[src/rtl/rr_arbiter8_pkg.sv]
// Shared definitions for the eight-way round-robin arbiter.
//   N_REQ / IDX_W : requester count and owner index width
//   arb_state_t   : arbiter FSM states
//   next_rr()     : round-robin winner search starting after 'last'
package arb8_pkg;

   localparam int N_REQ = 8;
   localparam int IDX_W = 3;

   typedef enum logic {
      ARB_IDLE = 1'b0,
      ARB_BUSY = 1'b1
   } arb_state_t;

   // Scan last+1, last+2, ... wrapping 7->0; the 3-bit add does the wrap.
   // Returns 'last' when nothing is requested (caller gates on |req).
   function automatic logic [IDX_W-1:0] next_rr(input logic [N_REQ-1:0] req,
                                                input logic [IDX_W-1:0] last);
      logic [IDX_W-1:0] idx;
      logic             found;
      next_rr = last;
      found   = 1'b0;
      for (int i = 1; i <= N_REQ; i++) begin
         idx = last + IDX_W'(i);
         if (!found && req[idx]) begin
            next_rr = idx;
            found   = 1'b1;
         end
      end
   endfunction

endpackage

[src/rtl/rr_arbiter8_if.sv]
// Request/grant bundle between the requesting units and the arbiter.
//   req     : request vector, bit k = requester k (level)
//   gnt     : one-hot grant or zero
//   gnt_idx : binary owner index, meaningful while gnt_vld=1
//   gnt_vld : any grant active
//   tmo     : one-cycle pulse on a forced release
// Modports: master = requester side, slave = arbiter side.
interface rr_arbiter8_if;
   import arb8_pkg::*;

   logic [N_REQ-1:0] req;
   logic [N_REQ-1:0] gnt;
   logic [IDX_W-1:0] gnt_idx;
   logic             gnt_vld;
   logic             tmo;

   modport master (output req, input gnt, gnt_idx, gnt_vld, tmo);
   modport slave  (input req, output gnt, gnt_idx, gnt_vld, tmo);
endinterface

[src/rtl/rr_arbiter8_dec3to8_onehot.sv]
// Combinational 3-bit index to 8-bit one-hot decoder.
//   idx    : binary index in
//   onehot : decoded one-hot out
module dec3to8_onehot
   import arb8_pkg::*;
(
   input  logic [IDX_W-1:0] idx,
   output logic [N_REQ-1:0] onehot
);

   assign onehot = N_REQ'(1) << idx;

endmodule

[src/rtl/rr_arbiter8.sv]
// Eight-way round-robin arbiter with registered one-hot grant.
// Optional feature macro: ARB8_TIMEOUT_EN (hold-time limit of MAX_HOLD cycles
// with forced release and tmo pulse). Without it tmo is tied low.
//   clk : clock, rising edge
//   rst : synchronous active-high reset
//   arb : rr_arbiter8_if.slave (req in; gnt, gnt_idx, gnt_vld, tmo out)
//
// state    | meaning
// ARB_IDLE | no grant; arbitrate among req from last+1
// ARB_BUSY | owner holds the grant until its req drops (or times out)
module rr_arbiter8
   import arb8_pkg::*;
#(
   parameter int MAX_HOLD = 16
)(
   input  logic         clk,
   input  logic         rst,
   rr_arbiter8_if.slave arb
);

   if (MAX_HOLD < 1 || MAX_HOLD > 255) begin : g_bad_hold
      $error("rr_arbiter8: MAX_HOLD must be within 1..255");
   end

   arb_state_t       state, state_nxt;
   logic [IDX_W-1:0] owner, owner_nxt;
   logic [IDX_W-1:0] last, last_nxt;
   logic [IDX_W-1:0] winner;
   logic [N_REQ-1:0] dec_out;
   logic [N_REQ-1:0] gnt_nxt;
   logic             vld_nxt;
   logic             tmo_nxt;
   logic             own_req;
   logic             timeout_hit;

   assign winner  = next_rr(arb.req, last);
   assign own_req = arb.req[owner];

`ifdef ARB8_TIMEOUT_EN
   logic [7:0] hold_cnt;

   assign timeout_hit = (state == ARB_BUSY) && own_req && (hold_cnt == 8'(MAX_HOLD - 1));

   // Zero in the first BUSY cycle, counts up while the grant is kept.
   always_ff @(posedge clk) begin
      if (rst)
         hold_cnt <= 8'd0;
      else if (state == ARB_BUSY && state_nxt == ARB_BUSY)
         hold_cnt <= hold_cnt + 8'd1;
      else
         hold_cnt <= 8'd0;
   end
`else
   assign timeout_hit = 1'b0;
`endif

   always_ff @(posedge clk) begin
      if (rst)
         state <= ARB_IDLE;
      else
         state <= state_nxt;
   end

   always_comb begin
      state_nxt = state;
      owner_nxt = owner;
      last_nxt  = last;
      tmo_nxt   = 1'b0;
      unique case (state)
         ARB_IDLE: begin
            if (|arb.req) begin
               owner_nxt = winner;
               state_nxt = ARB_BUSY;
            end
         end
         ARB_BUSY: begin
            if (!own_req || timeout_hit) begin
               last_nxt  = owner;
               state_nxt = ARB_IDLE;
               tmo_nxt   = timeout_hit;
            end
         end
         default: state_nxt = ARB_IDLE;
      endcase
   end

   // Outputs are computed from next-state values so the registered grant
   // appears right after the arbitration edge.
   dec3to8_onehot u_dec (
      .idx    (owner_nxt),
      .onehot (dec_out)
   );

   always_comb begin
      vld_nxt = (state_nxt == ARB_BUSY);
      gnt_nxt = vld_nxt ? dec_out : '0;
   end

   // last resets to 7 so requester 0 is searched first.
   always_ff @(posedge clk) begin
      if (rst) begin
         owner       <= '0;
         last        <= IDX_W'(N_REQ - 1);
         arb.gnt     <= '0;
         arb.gnt_idx <= '0;
         arb.gnt_vld <= 1'b0;
         arb.tmo     <= 1'b0;
      end else begin
         owner       <= owner_nxt;
         last        <= last_nxt;
         arb.gnt     <= gnt_nxt;
         arb.gnt_idx <= owner_nxt;
         arb.gnt_vld <= vld_nxt;
         arb.tmo     <= tmo_nxt;
      end
   end

endmodule
[src/flat_wrapper.sv]
// flat-port wrapper written by rule: the top's interface ports become plain ports
module rr_arbiter8_flat import arb8_pkg::*;
#(
   parameter int MAX_HOLD = 16
)
  (clk, rst, arb_req, arb_gnt, arb_gnt_idx, arb_gnt_vld, arb_tmo);
  rr_arbiter8_if arb_i ();
  input  logic clk;
  input  logic rst;
  input wire logic [$bits(arb_i.req)-1:0] arb_req;
  output wire logic [$bits(arb_i.gnt)-1:0] arb_gnt;
  output wire logic [$bits(arb_i.gnt_idx)-1:0] arb_gnt_idx;
  output wire logic [$bits(arb_i.gnt_vld)-1:0] arb_gnt_vld;
  output wire logic [$bits(arb_i.tmo)-1:0] arb_tmo;
  assign arb_i.req = arb_req;
  assign arb_gnt = arb_i.gnt;
  assign arb_gnt_idx = arb_i.gnt_idx;
  assign arb_gnt_vld = arb_i.gnt_vld;
  assign arb_tmo = arb_i.tmo;
  rr_arbiter8 #(.MAX_HOLD(MAX_HOLD)) u_core (.clk(clk), .rst(rst), .arb(arb_i));
endmodule
[config.mk]
export PLATFORM = ihp-sg13g2
export DESIGN_NAME = rr_arbiter8_flat
export DESIGN_NICKNAME = d
export VERILOG_FILES = /design/src/rtl/rr_arbiter8_pkg.sv /design/src/rtl/rr_arbiter8_if.sv /design/src/rtl/rr_arbiter8_dec3to8_onehot.sv /design/src/rtl/rr_arbiter8.sv /design/src/flat_wrapper.sv
export SDC_FILE = /design/constraint.sdc
export NUM_CORES = 1
export LEC_CHECK = 0
export ABC_AREA = 1
export BUFFER_PORTS_ARGS = -buffer_cell sg13g2_buf_4
export CORE_MARGIN = 24
export CORE_UTILIZATION = 38
export CTS_BUF_LIST = sg13g2_buf_2 sg13g2_buf_4 sg13g2_buf_8
export CTS_CLUSTER_DIAMETER = 100
export DETAILED_ROUTE_END_ITERATION = 12
export GPL_TIMING_DRIVEN = 0
export PLACE_DENSITY_LB_ADDON = 0.05
export SLEW_MARGIN = 20
export SYNTH_ARGS = -nofsm -noshare
export SYNTH_HDL_FRONTEND = slang
export SYNTH_SLANG_ARGS = --single-unit
[constraint.sdc]
create_clock -name clk -period 1.9 [get_ports clk]
set_input_delay 0.38 -clock clk [delete_from_list [all_inputs] [get_ports clk]]
set_output_delay 0.38 -clock clk [all_outputs]
set_load 0.005 [all_outputs]
==> run metrics, run 1 <==
share of the synthesized area in the top cell type 29.1%; Worst Skew 0.00256 ns; most frequent cells after synthesis nand2_1, nand3_1, inv_1; crit end category flop; crit-path max cell delay 0.21 ns; max-cap viol count 0; Final Max Tran Viols 0; Least-Margin Pin Slew 0.317 ns; worst rel slew slack 87.4%; n_taps 0; Die Ht 130 um; post-route ant nets 0; share of cells above drive strength 1 26.1%; Filler Cells Inserted 402; Core Util, Final 53.7%; max-fanout violation count 0; Req. time, crit path 1.96 ns; hold path depth 2; GRT Resource Usage Total 4.48%; RSZ-0062 raised after global routing true; register area share after synthesis 29.1%; most frequent CP cell nand2_1; Yosys warnings 1; Mapped Area 2530 um^2; R2R depth 18; synth top area cells dfrbpq_1, nand2_1, nand3_1, a21oi_1, inv_1; Pleak 0.190 uW; CTS tree done; post-synthesis register bit count 15; Final Hold Vio Count 0; CTS H-tree lvls 2; setup TNS 0 ns; ys flop type dfrbpq_1; post-layout min period 1.81 ns; Reg2Reg Setup Slack 0.09 ns; crit-path leading delay family simple AND/OR/NAND/NOR gates; final net count 295; worst vdd ir 6.15 mV; cell taking the most area after synthesis dfrbpq_1; startpoint types flop; uppermost layer routed Metal4; row cnt 20; Synth Area per Inst 11.3 um^2; area delta synth->final 30.2%; Max Fclk 0.552 GHz; WL Metal2 2920 um; critical path arrival 1.87 ns; Critical R2R Capture u_core.arb.gnt[7]; full die area 16800 um^2; total wire length 5460 um; HP Class in2reg; CTS buffer count 5; Pwr Density 684 nW/um^2; DR vias 1482; antenna violations before repair 0; I/O pins 23; vias in the first global route 1447; most frequent cell after synthesis nand2_1; CP Max Fanout 8; dpl hpwl 4400 um; RR Startpoint u_core.last[0]; CORE AREA 6130 um^2; Ant. Diodes 0; via/cell ratio 5.22; Port Buf Inserts 21; WP buf/inv 3; Gate Count Post-Synth 224; crit share post-route 95.4%; final setup violation count 0; # hold bufs at CTS 0; gr ovfl total 0; TritonRoute pass-1 iters 4; status completed; Worst-Skew Late Latency 0.19 ns; Metal4 WL post-DR 97 um; pin count of the biggest net entering global routing 9; Hold Startpoint rst; Initial Util 41.2%; Metal3 Wirelength 2430 um; Root Driver buf_4; Worst-path clk slew 0.04 ns; first-pass GRT wire length 8200 um; Hold Path End u_core.arb.gnt_idx[2]; DRT iter0 DRCs 59; GPL Wtd Cong 0.474; unique cell type count in the Yosys netlist 26; Post-route DRC 0; wire per inst 19.2 um; Max Root-Sink Buffers 2; Sinks on Clock Net 15; Final Power 2250 uW; WS Path Type reg2reg; Die Width 130 um; worst-path cell chain buf_8 > buf_16 > xor2_1 > nand2_1 > nand2_1 > nor2b_2 > nor2_2 > nand2_2 > nor2_2 > nand3_1 > buf_4 > nand2_1 > nand2_2 > nand2_1 > nand2_1 > nand3_1 > nand3_1 > nor2b_1; CP max stage cell dfrbpq_2
## sequential cells by signal, indices dropped and copies added, names as in the netlist
name                flops
u_core.arb.gnt          8
u_core.state            1
u_core.last             3
u_core.arb.gnt_idx      3
## cell type report
class | instances | area [um^2] | share of cell area (%)
sequential | 15 | 738 | 22.4
inverter | 21 | 118 | 3.58
buffer | 6 | 107 | 3.25
multi-input combinational | 180 | 1630 | 49.5
clock buffer | 5 | 72.6 | 2.21
clock inverter | 1 | 5.44 | 0.165
tie | 16 | 116 | 3.53
timing repair buffer | 40 | 504 | 15.3
## repair_timing
| action | CTS | global route |
|---|---|---|
| setup endpoints to repair | 8 | 9 |
| resized for setup | 7 | 24 |
| pin swaps | 1 | 11 |
| setup buffers | 1 | 15 |
## power breakdown
group          switching (uW)  internal [uW]
combinational             817            661
sequential               44.1            554
clock                    77.2           97.8
total                     938           1310
## worst max-delay path by stage
stage	startpoint	to	slack, ns	depth (start not counted)
after floorplan	arb_req[5]	u_core.arb.gnt[0]	0.36	14
after global placement	arb_req[0]	u_core.arb.gnt[5]	0.02	14
after detailed placement	u_core.last[0]	u_core.arb.gnt[1]	-0.12	15
after CTS	u_core.last[0]	u_core.arb.gnt[1]	0.005	16
after global routing	u_core.last[0]	u_core.arb.gnt[2]	-0.08	17
final	u_core.last[0]	u_core.arb.gnt[7]	0.09	18
## cell families (layout without fill, tap and decap cells)
group / after synthesis / count (layout) / synth area share [%]
compound gates: 30 / 30 / 11.1
xor+xnor: 6 / 6 / 3.45
buf+inv: 27 / 73 / 8.83
flops: 15 / 15 / 29.1
other cells: 2 / 16 / 0.574
simple gates: 144 / 144 / 47.0
## layout by cell type, fill, tap and decap left out, types with 13 or more instances in the layout
cell | synthesis | routed
nand2_1 | 71 | 59
tiehi | 1 | 15
nor2_1 | 15 | 14
inv_1 | 20 | 20
dfrbpq_1 | 15 | 13
a21oi_1 | 16 | 13
nand2_2 | 8 | 20
nand3_1 | 24 | 24
buf_4 | 2 | 31
buf_1 | 1 | 15
## metal layers
metal   up-vias  GRT usage, %
Metal5        -             0
Metal4        0             0
Metal2      635          10.9
Metal3       20          7.41
Metal1      827             -
## stage by stage
stage / std cells / hold slack, ns / worst slack [ns] / cell area [um^2]
after floorplan: 238 / 0.344 / 0.362 / 2630
after global placement: 259 / 0.393 / 0.0172 / 2930
after detailed placement: 263 / 0.388 / -0.117 / 2960
after CTS: 270 / 0.346 / 0.00529 / 3080
after global routing: 284 / 0.349 / -0.0785 / 3290
final: 284 / 0.348 / 0.0879 / 3290
No activity file was read; power rests on OpenSTA's default activity.
==> run 2: changes to the inputs <==
Settings changed: ABC_AREA 1 to default.
==> run 2 against run 1 <==
  * Non-clock buffer count up 18
  * Combinational power about the same
  * Critical path depth fell by 7
  * Register-to-register slack barely moved
  * Fmax decreased by 2.4%
  * Power rose by 3.0%
  * Setup slack lost 0.044 ns
  * Critical endpoint is now u_core.arb.gnt[3]
  * Final cell count shrank 8.5%
  * Count of clock-buffer cells in the layout did not move
  * Synthesized area up 11%
  * Global-route usage up 0.42 points
  * Sequential share of layout area decreased by 1.8 points
==> run metrics, run 2 <==
critical path arrival 1.92 ns (was 1.87 ns); Die Ht 134 um (was 130 um); Synth Area per Inst 14.5 um^2 (was 11.3 um^2); Sinks on Clock Net 15 (unchanged); Post-route DRC 0 (unchanged); DR vias 1608 (was 1482); DRT iter0 DRCs 102 (was 59); CORE AREA 7150 um^2 (was 6130 um^2); dpl hpwl 5210 um (was 4400 um); worst vdd ir 5.28 mV (was 6.15 mV); CTS buffer count 5 (unchanged); CP Max Fanout 8 (unchanged); share of cells above drive strength 1 21.9% (was 26.1%); RR Startpoint u_core.last[1] (was u_core.last[0]); cell taking the most area after synthesis dfrbpq_1 (unchanged); Pwr Density 646 nW/um^2 (was 684 nW/um^2); GPL Wtd Cong 0.500 (was 0.474); Final Max Tran Viols 0 (unchanged); pin count of the biggest net entering global routing 9 (unchanged); CTS H-tree lvls 2 (unchanged); Gate Count Post-Synth 194 (was 224); CP max stage cell mux2_2 (was dfrbpq_2); most frequent cell after synthesis o21ai_1 (was nand2_1); Core Util, Final 50.2% (was 53.7%); wire per inst 25.5 um (was 19.2 um); Placed Area 3220 um^2 (was 2960 um^2); row cnt 22 (was 20); setup TNS 0 ns (unchanged); ys flop type dfrbpq_1 (unchanged); startpoint types input port (was flop); post-route ant nets 0 (unchanged); Yosys warnings 1 (unchanged); Hold Startpoint rst (unchanged); area delta synth->final 27.5% (was 30.2%); max-cap viol count 0 (unchanged); CTS tree done (unchanged); via/cell ratio 6.18 (was 5.22); Pleak 0.243 uW (was 0.190 uW); Max Root-Sink Buffers 2 (unchanged); I/O pins 23 (unchanged); Metal2 Track Usage GR 12.8% (was 10.9%); share of the synthesized area in the top cell type 26.1% (was 29.1%); post-synthesis register bit count 15 (unchanged); synth top area cells dfrbpq_1, mux4_1, o21ai_1, a21oi_1, nor2_1 (was dfrbpq_1, nand2_1, nand3_1, a21oi_1, inv_1); commonest non-fill, non-tap cell in the layout buf_1 (was nand2_1); Max Fclk 0.539 GHz (was 0.552 GHz); gr ovfl total 0 (unchanged); Top Usage Layer GRT Metal2 (unchanged); Ant. Diodes 0 (unchanged); Initial Util 39.4% (was 41.2%); WS Path Type in2reg (was reg2reg); crit-path max cell delay 0.24 ns (was 0.21 ns); full die area 18000 um^2 (was 16800 um^2); Metal4 GRT Util 0% (unchanged); worst-path cell chain buf_1 > buf_1 > mux4_1 > and3_1 > a221oi_1 > buf_2 > or2_1 > a221oi_1 > mux2_2 > a21oi_2 > nor2b_1 (was buf_8 > buf_16 > xor2_1 > nand2_1 > nand2_1 > nor2b_2 > nor2_2 > nand2_2 > nor2_2 > nand3_1 > buf_4 > nand2_1 > nand2_2 > nand2_1 > nand2_1 > nand3_1 > nand3_1 > nor2b_1); vias in the first global route 1530 (was 1447); n_taps 0 (unchanged); Root Driver buf_4 (unchanged); Mapped Area 2810 um^2 (was 2530 um^2); crit end category flop (unchanged); unique cell type count in the Yosys netlist 35 (was 26); crit path launch arb_req[7] (was u_core.last[0]); GRT Resource Usage Total 4.90% (was 4.48%); worst rel slew slack 90.4% (was 87.4%); Worst Skew 0.00149 ns (was 0.00256 ns); WL Metal2 3580 um (was 2920 um); TritonRoute pass-1 iters 4 (unchanged); register area share after synthesis 26.1% (was 29.1%); Metal4 WL post-DR 293 um (was 97 um); register with the most flip-flops u_core.arb.gnt (unchanged); final setup violation count 0 (unchanged); biggest registers after layout u_core.arb.gnt x8, u_core.arb.gnt_idx x3, u_core.last x3 (unchanged); most frequent cells in the layout buf_1, buf_4, o21ai_1, nor2_1, tiehi (was nand2_1, buf_4, nand3_1, nand2_2, inv_1); Worst-Skew Late Latency 0.18 ns (was 0.19 ns); most frequent cells after synthesis o21ai_1, nor2_1, dfrbpq_1 (was nand2_1, nand3_1, inv_1); Metal3 Wirelength 2740 um (was 2430 um); post-layout min period 1.86 ns (was 1.81 ns); HP Class in2reg (unchanged); crit share post-route 97.7% (was 95.4%); Final Power 2320 uW (was 2250 uW); crit-path leading delay family multiplexers (was simple AND/OR/NAND/NOR gates); WP buf/inv 3 (unchanged); Least-Margin Pin Slew 0.242 ns (was 0.317 ns); first-pass GRT wire length 9790 um (was 8200 um); Final Hold Vio Count 0 (unchanged); status completed (unchanged); routing usage on Metal3 7.40% (was 7.41%); antenna violations before repair 0 (unchanged); Final Cell Area 3590 um^2 (was 3290 um^2); Port Buf Inserts 14 (was 21); final net count 271 (was 295); Req. time, crit path 1.96 ns (about the same); Die Width 134 um (was 130 um); total wire length 6620 um (was 5460 um); Largest register FFs 8 (unchanged); Worst-path clk slew 0.03 ns (was 0.04 ns); max-fanout violation count 0 (unchanged)
## run 2: changes by cell type after synthesis, sizes merged, moves of 6 or more
cell	before	now
nor2b	12	6
inv	21	12
mux4	0	11
nand3	24	5
a221oi	0	7
and2	0	11
buf	6	18
nand2	79	11
## run 2: worst paths after layout
| path | endpoint | slack [ns] | depth (start not counted) |
|---|---|---|---|
| setup / recovery | u_core.arb.gnt[3] | 0.04 | 11 |
| hold / removal | u_core.arb.gnt_idx[1] | 0.33 | 2 |
| setup reg to reg | u_core.arb.gnt[3] | 0.08 | 12 |
| hold reg to reg | u_core.last[2] | 0.38 | 2 |
## run 2: metal layers
metal   vias up  share of wire, %
Metal3       53                41
Metal2      717                54
Metal1      838                 -
Metal5        -                 0
Metal4        0               4.4
## run 2: what timing repair did
item | 4_1_cts | 5_1_grt
endpoints found under the setup margin | 11 | 10
gates resized for setup | 14 | 22
pin swaps | 2 | 12
hold buffers | 0 | 0
setup buffers | 7 | 12
## run 2: power breakdown
part	switching (uW)	total, uW	internal [uW]
registers	79.4	647	567
logic	689	1500	814
clock network	72.1	170	97.7
total	841	2320	1480
## run 2: logic make-up (layout without fill, tap and decap cells)
logic type      after synthesis  in the layout  share of synthesized area (%)
mux                          15             15                           17.5
xor+xnor                      3              3                           1.55
flops                        15             15                           26.1
buf+inv                      30             82                           10.2
other cells                   2             16                          0.516
compound gates               45             45                           16.6
simple gates                 84             84                           27.5
## run 2: final cells by class
type                    instances  area [um^2]
fillers                       434         3560
multi-input cells             147         1810
flip-flops and latches         15          740
repair buffers                 47          539
plain buffers                  17          236
tie cells                      16          116
clock buffers                   5         72.6
inverters                      12         67.1
clock inverters                 1         5.44
## run 2: per-stage QoR
step / hold WS (ns) / std cells / setup slack (ns)
final: 0.329 / 260 / 0.0436
after CTS: 0.326 / 248 / 0.00397
after floorplan: 0.339 / 208 / 0.120
after global placement: 0.371 / 222 / -0.116
after detailed placement: 0.372 / 236 / -0.488
after global routing: 0.326 / 260 / -0.0331
==> run 3: changes to the inputs <==
==> constraint.sdc (replaced) <==
create_clock -name clk -period 1.9 [get_ports clk]
set_input_delay 0.095 -clock clk [delete_from_list [all_inputs] [get_ports clk]]
set_output_delay 0.095 -clock clk [all_outputs]
set_load 0.005 [all_outputs]
==> run 3 against run 2 <==
  * Flip-flop and latch count unchanged
  * Power decreased by 0.44%
  * Fmax grew 1.5%
  * Via count is 1.4% higher
  * Sequential power barely moved
  * Clock skew is essentially flat
  * Global-route usage is the same
  * Setup slack improved by 0.027 ns
  * Largest cell class unchanged
  * Highest routed layer unchanged
==> run metrics, run 3 (synthesis results as in run 2) <==
status completed (unchanged); Largest register FFs 8 (unchanged); Hold Path End u_core.arb.gnt_idx[1] (unchanged); full die area 18000 um^2 (unchanged); post-route setup slack 0.0703 ns (was 0.0436 ns); Final Cell Area 3530 um^2 (was 3590 um^2); RR Startpoint u_core.last[1] (unchanged); Comb pwr share 64.7% (was 64.8%); pin count of the biggest net entering global routing 9 (unchanged); R2R depth 12 (unchanged); dpl hpwl 5210 um (unchanged); Worst-path clk slew 0.04 ns (was 0.03 ns); crit path launch u_core.last[1] (was arb_req[7]); vias in the first global route 1530 (unchanged); Final Power 2310 uW (was 2320 uW); Filler Cells Inserted 437 (was 434); crit-path leading delay family compound AO/OA/AOI/OAI gates (was multiplexers); Final Max Tran Viols 0 (unchanged); Root Driver buf_4 (unchanged); antenna violations before repair 0 (unchanged); final net count 268 (was 271); Max Fclk 0.547 GHz (was 0.539 GHz); register with the most flip-flops u_core.arb.gnt (unchanged); via/cell ratio 6.34 (was 6.18); Max Root-Sink Buffers 2 (unchanged); hold path depth 2 (unchanged); max-fanout violation count 0 (unchanged); Least-Margin Pin Slew 0.305 ns (was 0.242 ns); FF+latch area 740 um^2 (unchanged); Hold Startpoint rst (unchanged); post-layout min period 1.83 ns (was 1.86 ns); DRT iter0 DRCs 95 (was 102); WL Metal2 3520 um (was 3580 um); CTS tree done (unchanged); worst vdd ir 6.83 mV (was 5.28 mV); commonest non-fill, non-tap cell in the layout buf_1 (unchanged); Ant. Diodes 0 (unchanged); Initial Util 39.4% (unchanged); Critical R2R Capture u_core.arb.gnt[3] (unchanged); startpoint types flop (was input port); Sinks on Clock Net 15 (unchanged); CP max stage cell mux2_2 (unchanged); post-route ant nets 0 (unchanged); Worst-Skew Late Latency 0.18 ns (about the same); switch share 36.3% (was 36.2%); HP Class in2reg (unchanged); I/O pins 23 (unchanged); final setup violation count 0 (unchanged); Placed Area 3220 um^2 (unchanged); CP Max Fanout 8 (unchanged); pre-CTS WS -0.488 ns (unchanged); CORE AREA 7150 um^2 (unchanged); crit-path max cell delay 0.24 ns (about the same); wire per inst 25.5 um (about the same); GRT Resource Usage Total 4.90% (unchanged); Die Width 134 um (unchanged); Die Ht 134 um (unchanged); GPL Wtd Cong 0.500 (unchanged); clock share of power 7.4% (was 7.3%); share of cells above drive strength 1 19.1% (was 21.9%); WP depth 12 (was 11); total wire length 6560 um (was 6620 um); gr ovfl total 0 (unchanged); worst-path cell chain buf_16 > buf_16 > buf_8 > o21ai_1 > and3_1 > a221oi_1 > buf_2 > or2_1 > a221oi_1 > mux2_2 > a21oi_2 > nor2b_1 (was buf_1 > buf_1 > mux4_1 > and3_1 > a221oi_1 > buf_2 > or2_1 > a221oi_1 > mux2_2 > a21oi_2 > nor2b_1); WS Path Type reg2reg (was in2reg); Metal3 Wirelength 2730 um (was 2740 um); crit end category flop (unchanged); Worst Skew 0.00122 ns (was 0.00149 ns); Pwr Density 654 nW/um^2 (was 646 nW/um^2); WP buf/inv 4 (was 3); Final Hold Vio Count 0 (unchanged); Reg2Reg Setup Slack 0.07 ns (was 0.08 ns); final hold slack 0.0442 ns (was 0.329 ns); area of the multi-input gates 1790 um^2 (was 1810 um^2); n_taps 0 (unchanged); area delta synth->final 25.4% (was 27.5%); switching power 838 uW (was 841 uW); first-pass GRT wire length 9790 um (unchanged); CTS buffer count 5 (unchanged); Post-route DRC 0 (unchanged); biggest registers after layout u_core.arb.gnt x8, u_core.arb.gnt_idx x3, u_core.last x3 (unchanged); Pleak 0.246 uW (was 0.243 uW); critical path arrival 1.89 ns (was 1.92 ns); Metal4 WL post-DR 312 um (was 293 um); sequential share of power 28.0% (was 27.9%); max-cap viol count 0 (unchanged); TritonRoute pass-1 iters 4 (unchanged); Pint 1470 uW (was 1480 uW); Port Buf Inserts 14 (unchanged); crit share post-route 96.3% (was 97.7%); CTS H-tree lvls 2 (unchanged); row cnt 22 (unchanged); Req. time, crit path 1.96 ns (about the same); worst rel slew slack 87.8% (was 90.4%); DR vias 1630 (was 1608); most frequent cells in the layout buf_1, buf_4, o21ai_1, nor2_1, tiehi (unchanged)
run 3: power by group through the flow:
stage | clock [uW] | combinational, uW | sequential, uW
finish | 170 | 1490 | 646
global route | 188 | 1630 | 660
CTS | 174 | 1360 | 648
detailed placement | 0 | 1300 | 638
global placement | 0 | 1260 | 633
floorplan | 0 | 981 | 611
run 3: layout make-up:
| class | instances | share of cell area, % |
|---|---|---|
| clock buffer | 5 | 2.06 |
| sequential | 15 | 21.0 |
| inverter | 12 | 1.90 |
| timing repair buffer | 44 | 14.2 |
| clock inverter | 1 | 0.154 |
| multi-input combinational | 147 | 50.7 |
| tie | 16 | 3.29 |
| buffer | 17 | 6.68 |
run 3: stage by stage:
step / setup TNS (ns) / std cells / utilization (%)
after floorplan: 0 / 208 / -
after global placement: 0 / 222 / 43.7
after detailed placement: -3.77 / 236 / 45.1
after CTS: 0 / 248 / 47.4
after global routing: -0.171 / 257 / 49.4
final: 0 / 257 / 49.4
run 3: worst max path at each step:
stage / end / slack [ns]
after detailed placement: u_core.arb.gnt[7] / -0.49
after CTS: u_core.arb.gnt[7] / 0.004
after global placement: u_core.arb.gnt[7] / 0.05
after global routing: u_core.arb.gnt[6] / -0.05
after floorplan: u_core.arb.gnt[3] / 0.29
final: u_core.arb.gnt[3] / 0.07
run 3: repair_timing:
item,in CTS,in global routing
hold buffers,0,0
endpoints found under the hold margin,0,0
gates resized for setup,14,13
setup buffers,7,9
setup endpoints to repair,11,10
pin swaps,2,10
run 3: worst reg2reg max path: cells and delay by family, from the launching register on:
kind	cells	stage delay [ns]
compound gates	4	0.53
buf+inv	4	0.34
flops	1	0.20
mux	1	0.24
simple gates	3	0.41
run 3: layer usage:
layer | vias up | part of all wire [%] | global-route usage [%]
Metal5 | - | 0 | 0
Metal4 | 0 | 4.8 | 0
Metal3 | 48 | 42 | 7.40
Metal2 | 751 | 54 | 12.8
Metal1 | 831 | - | -
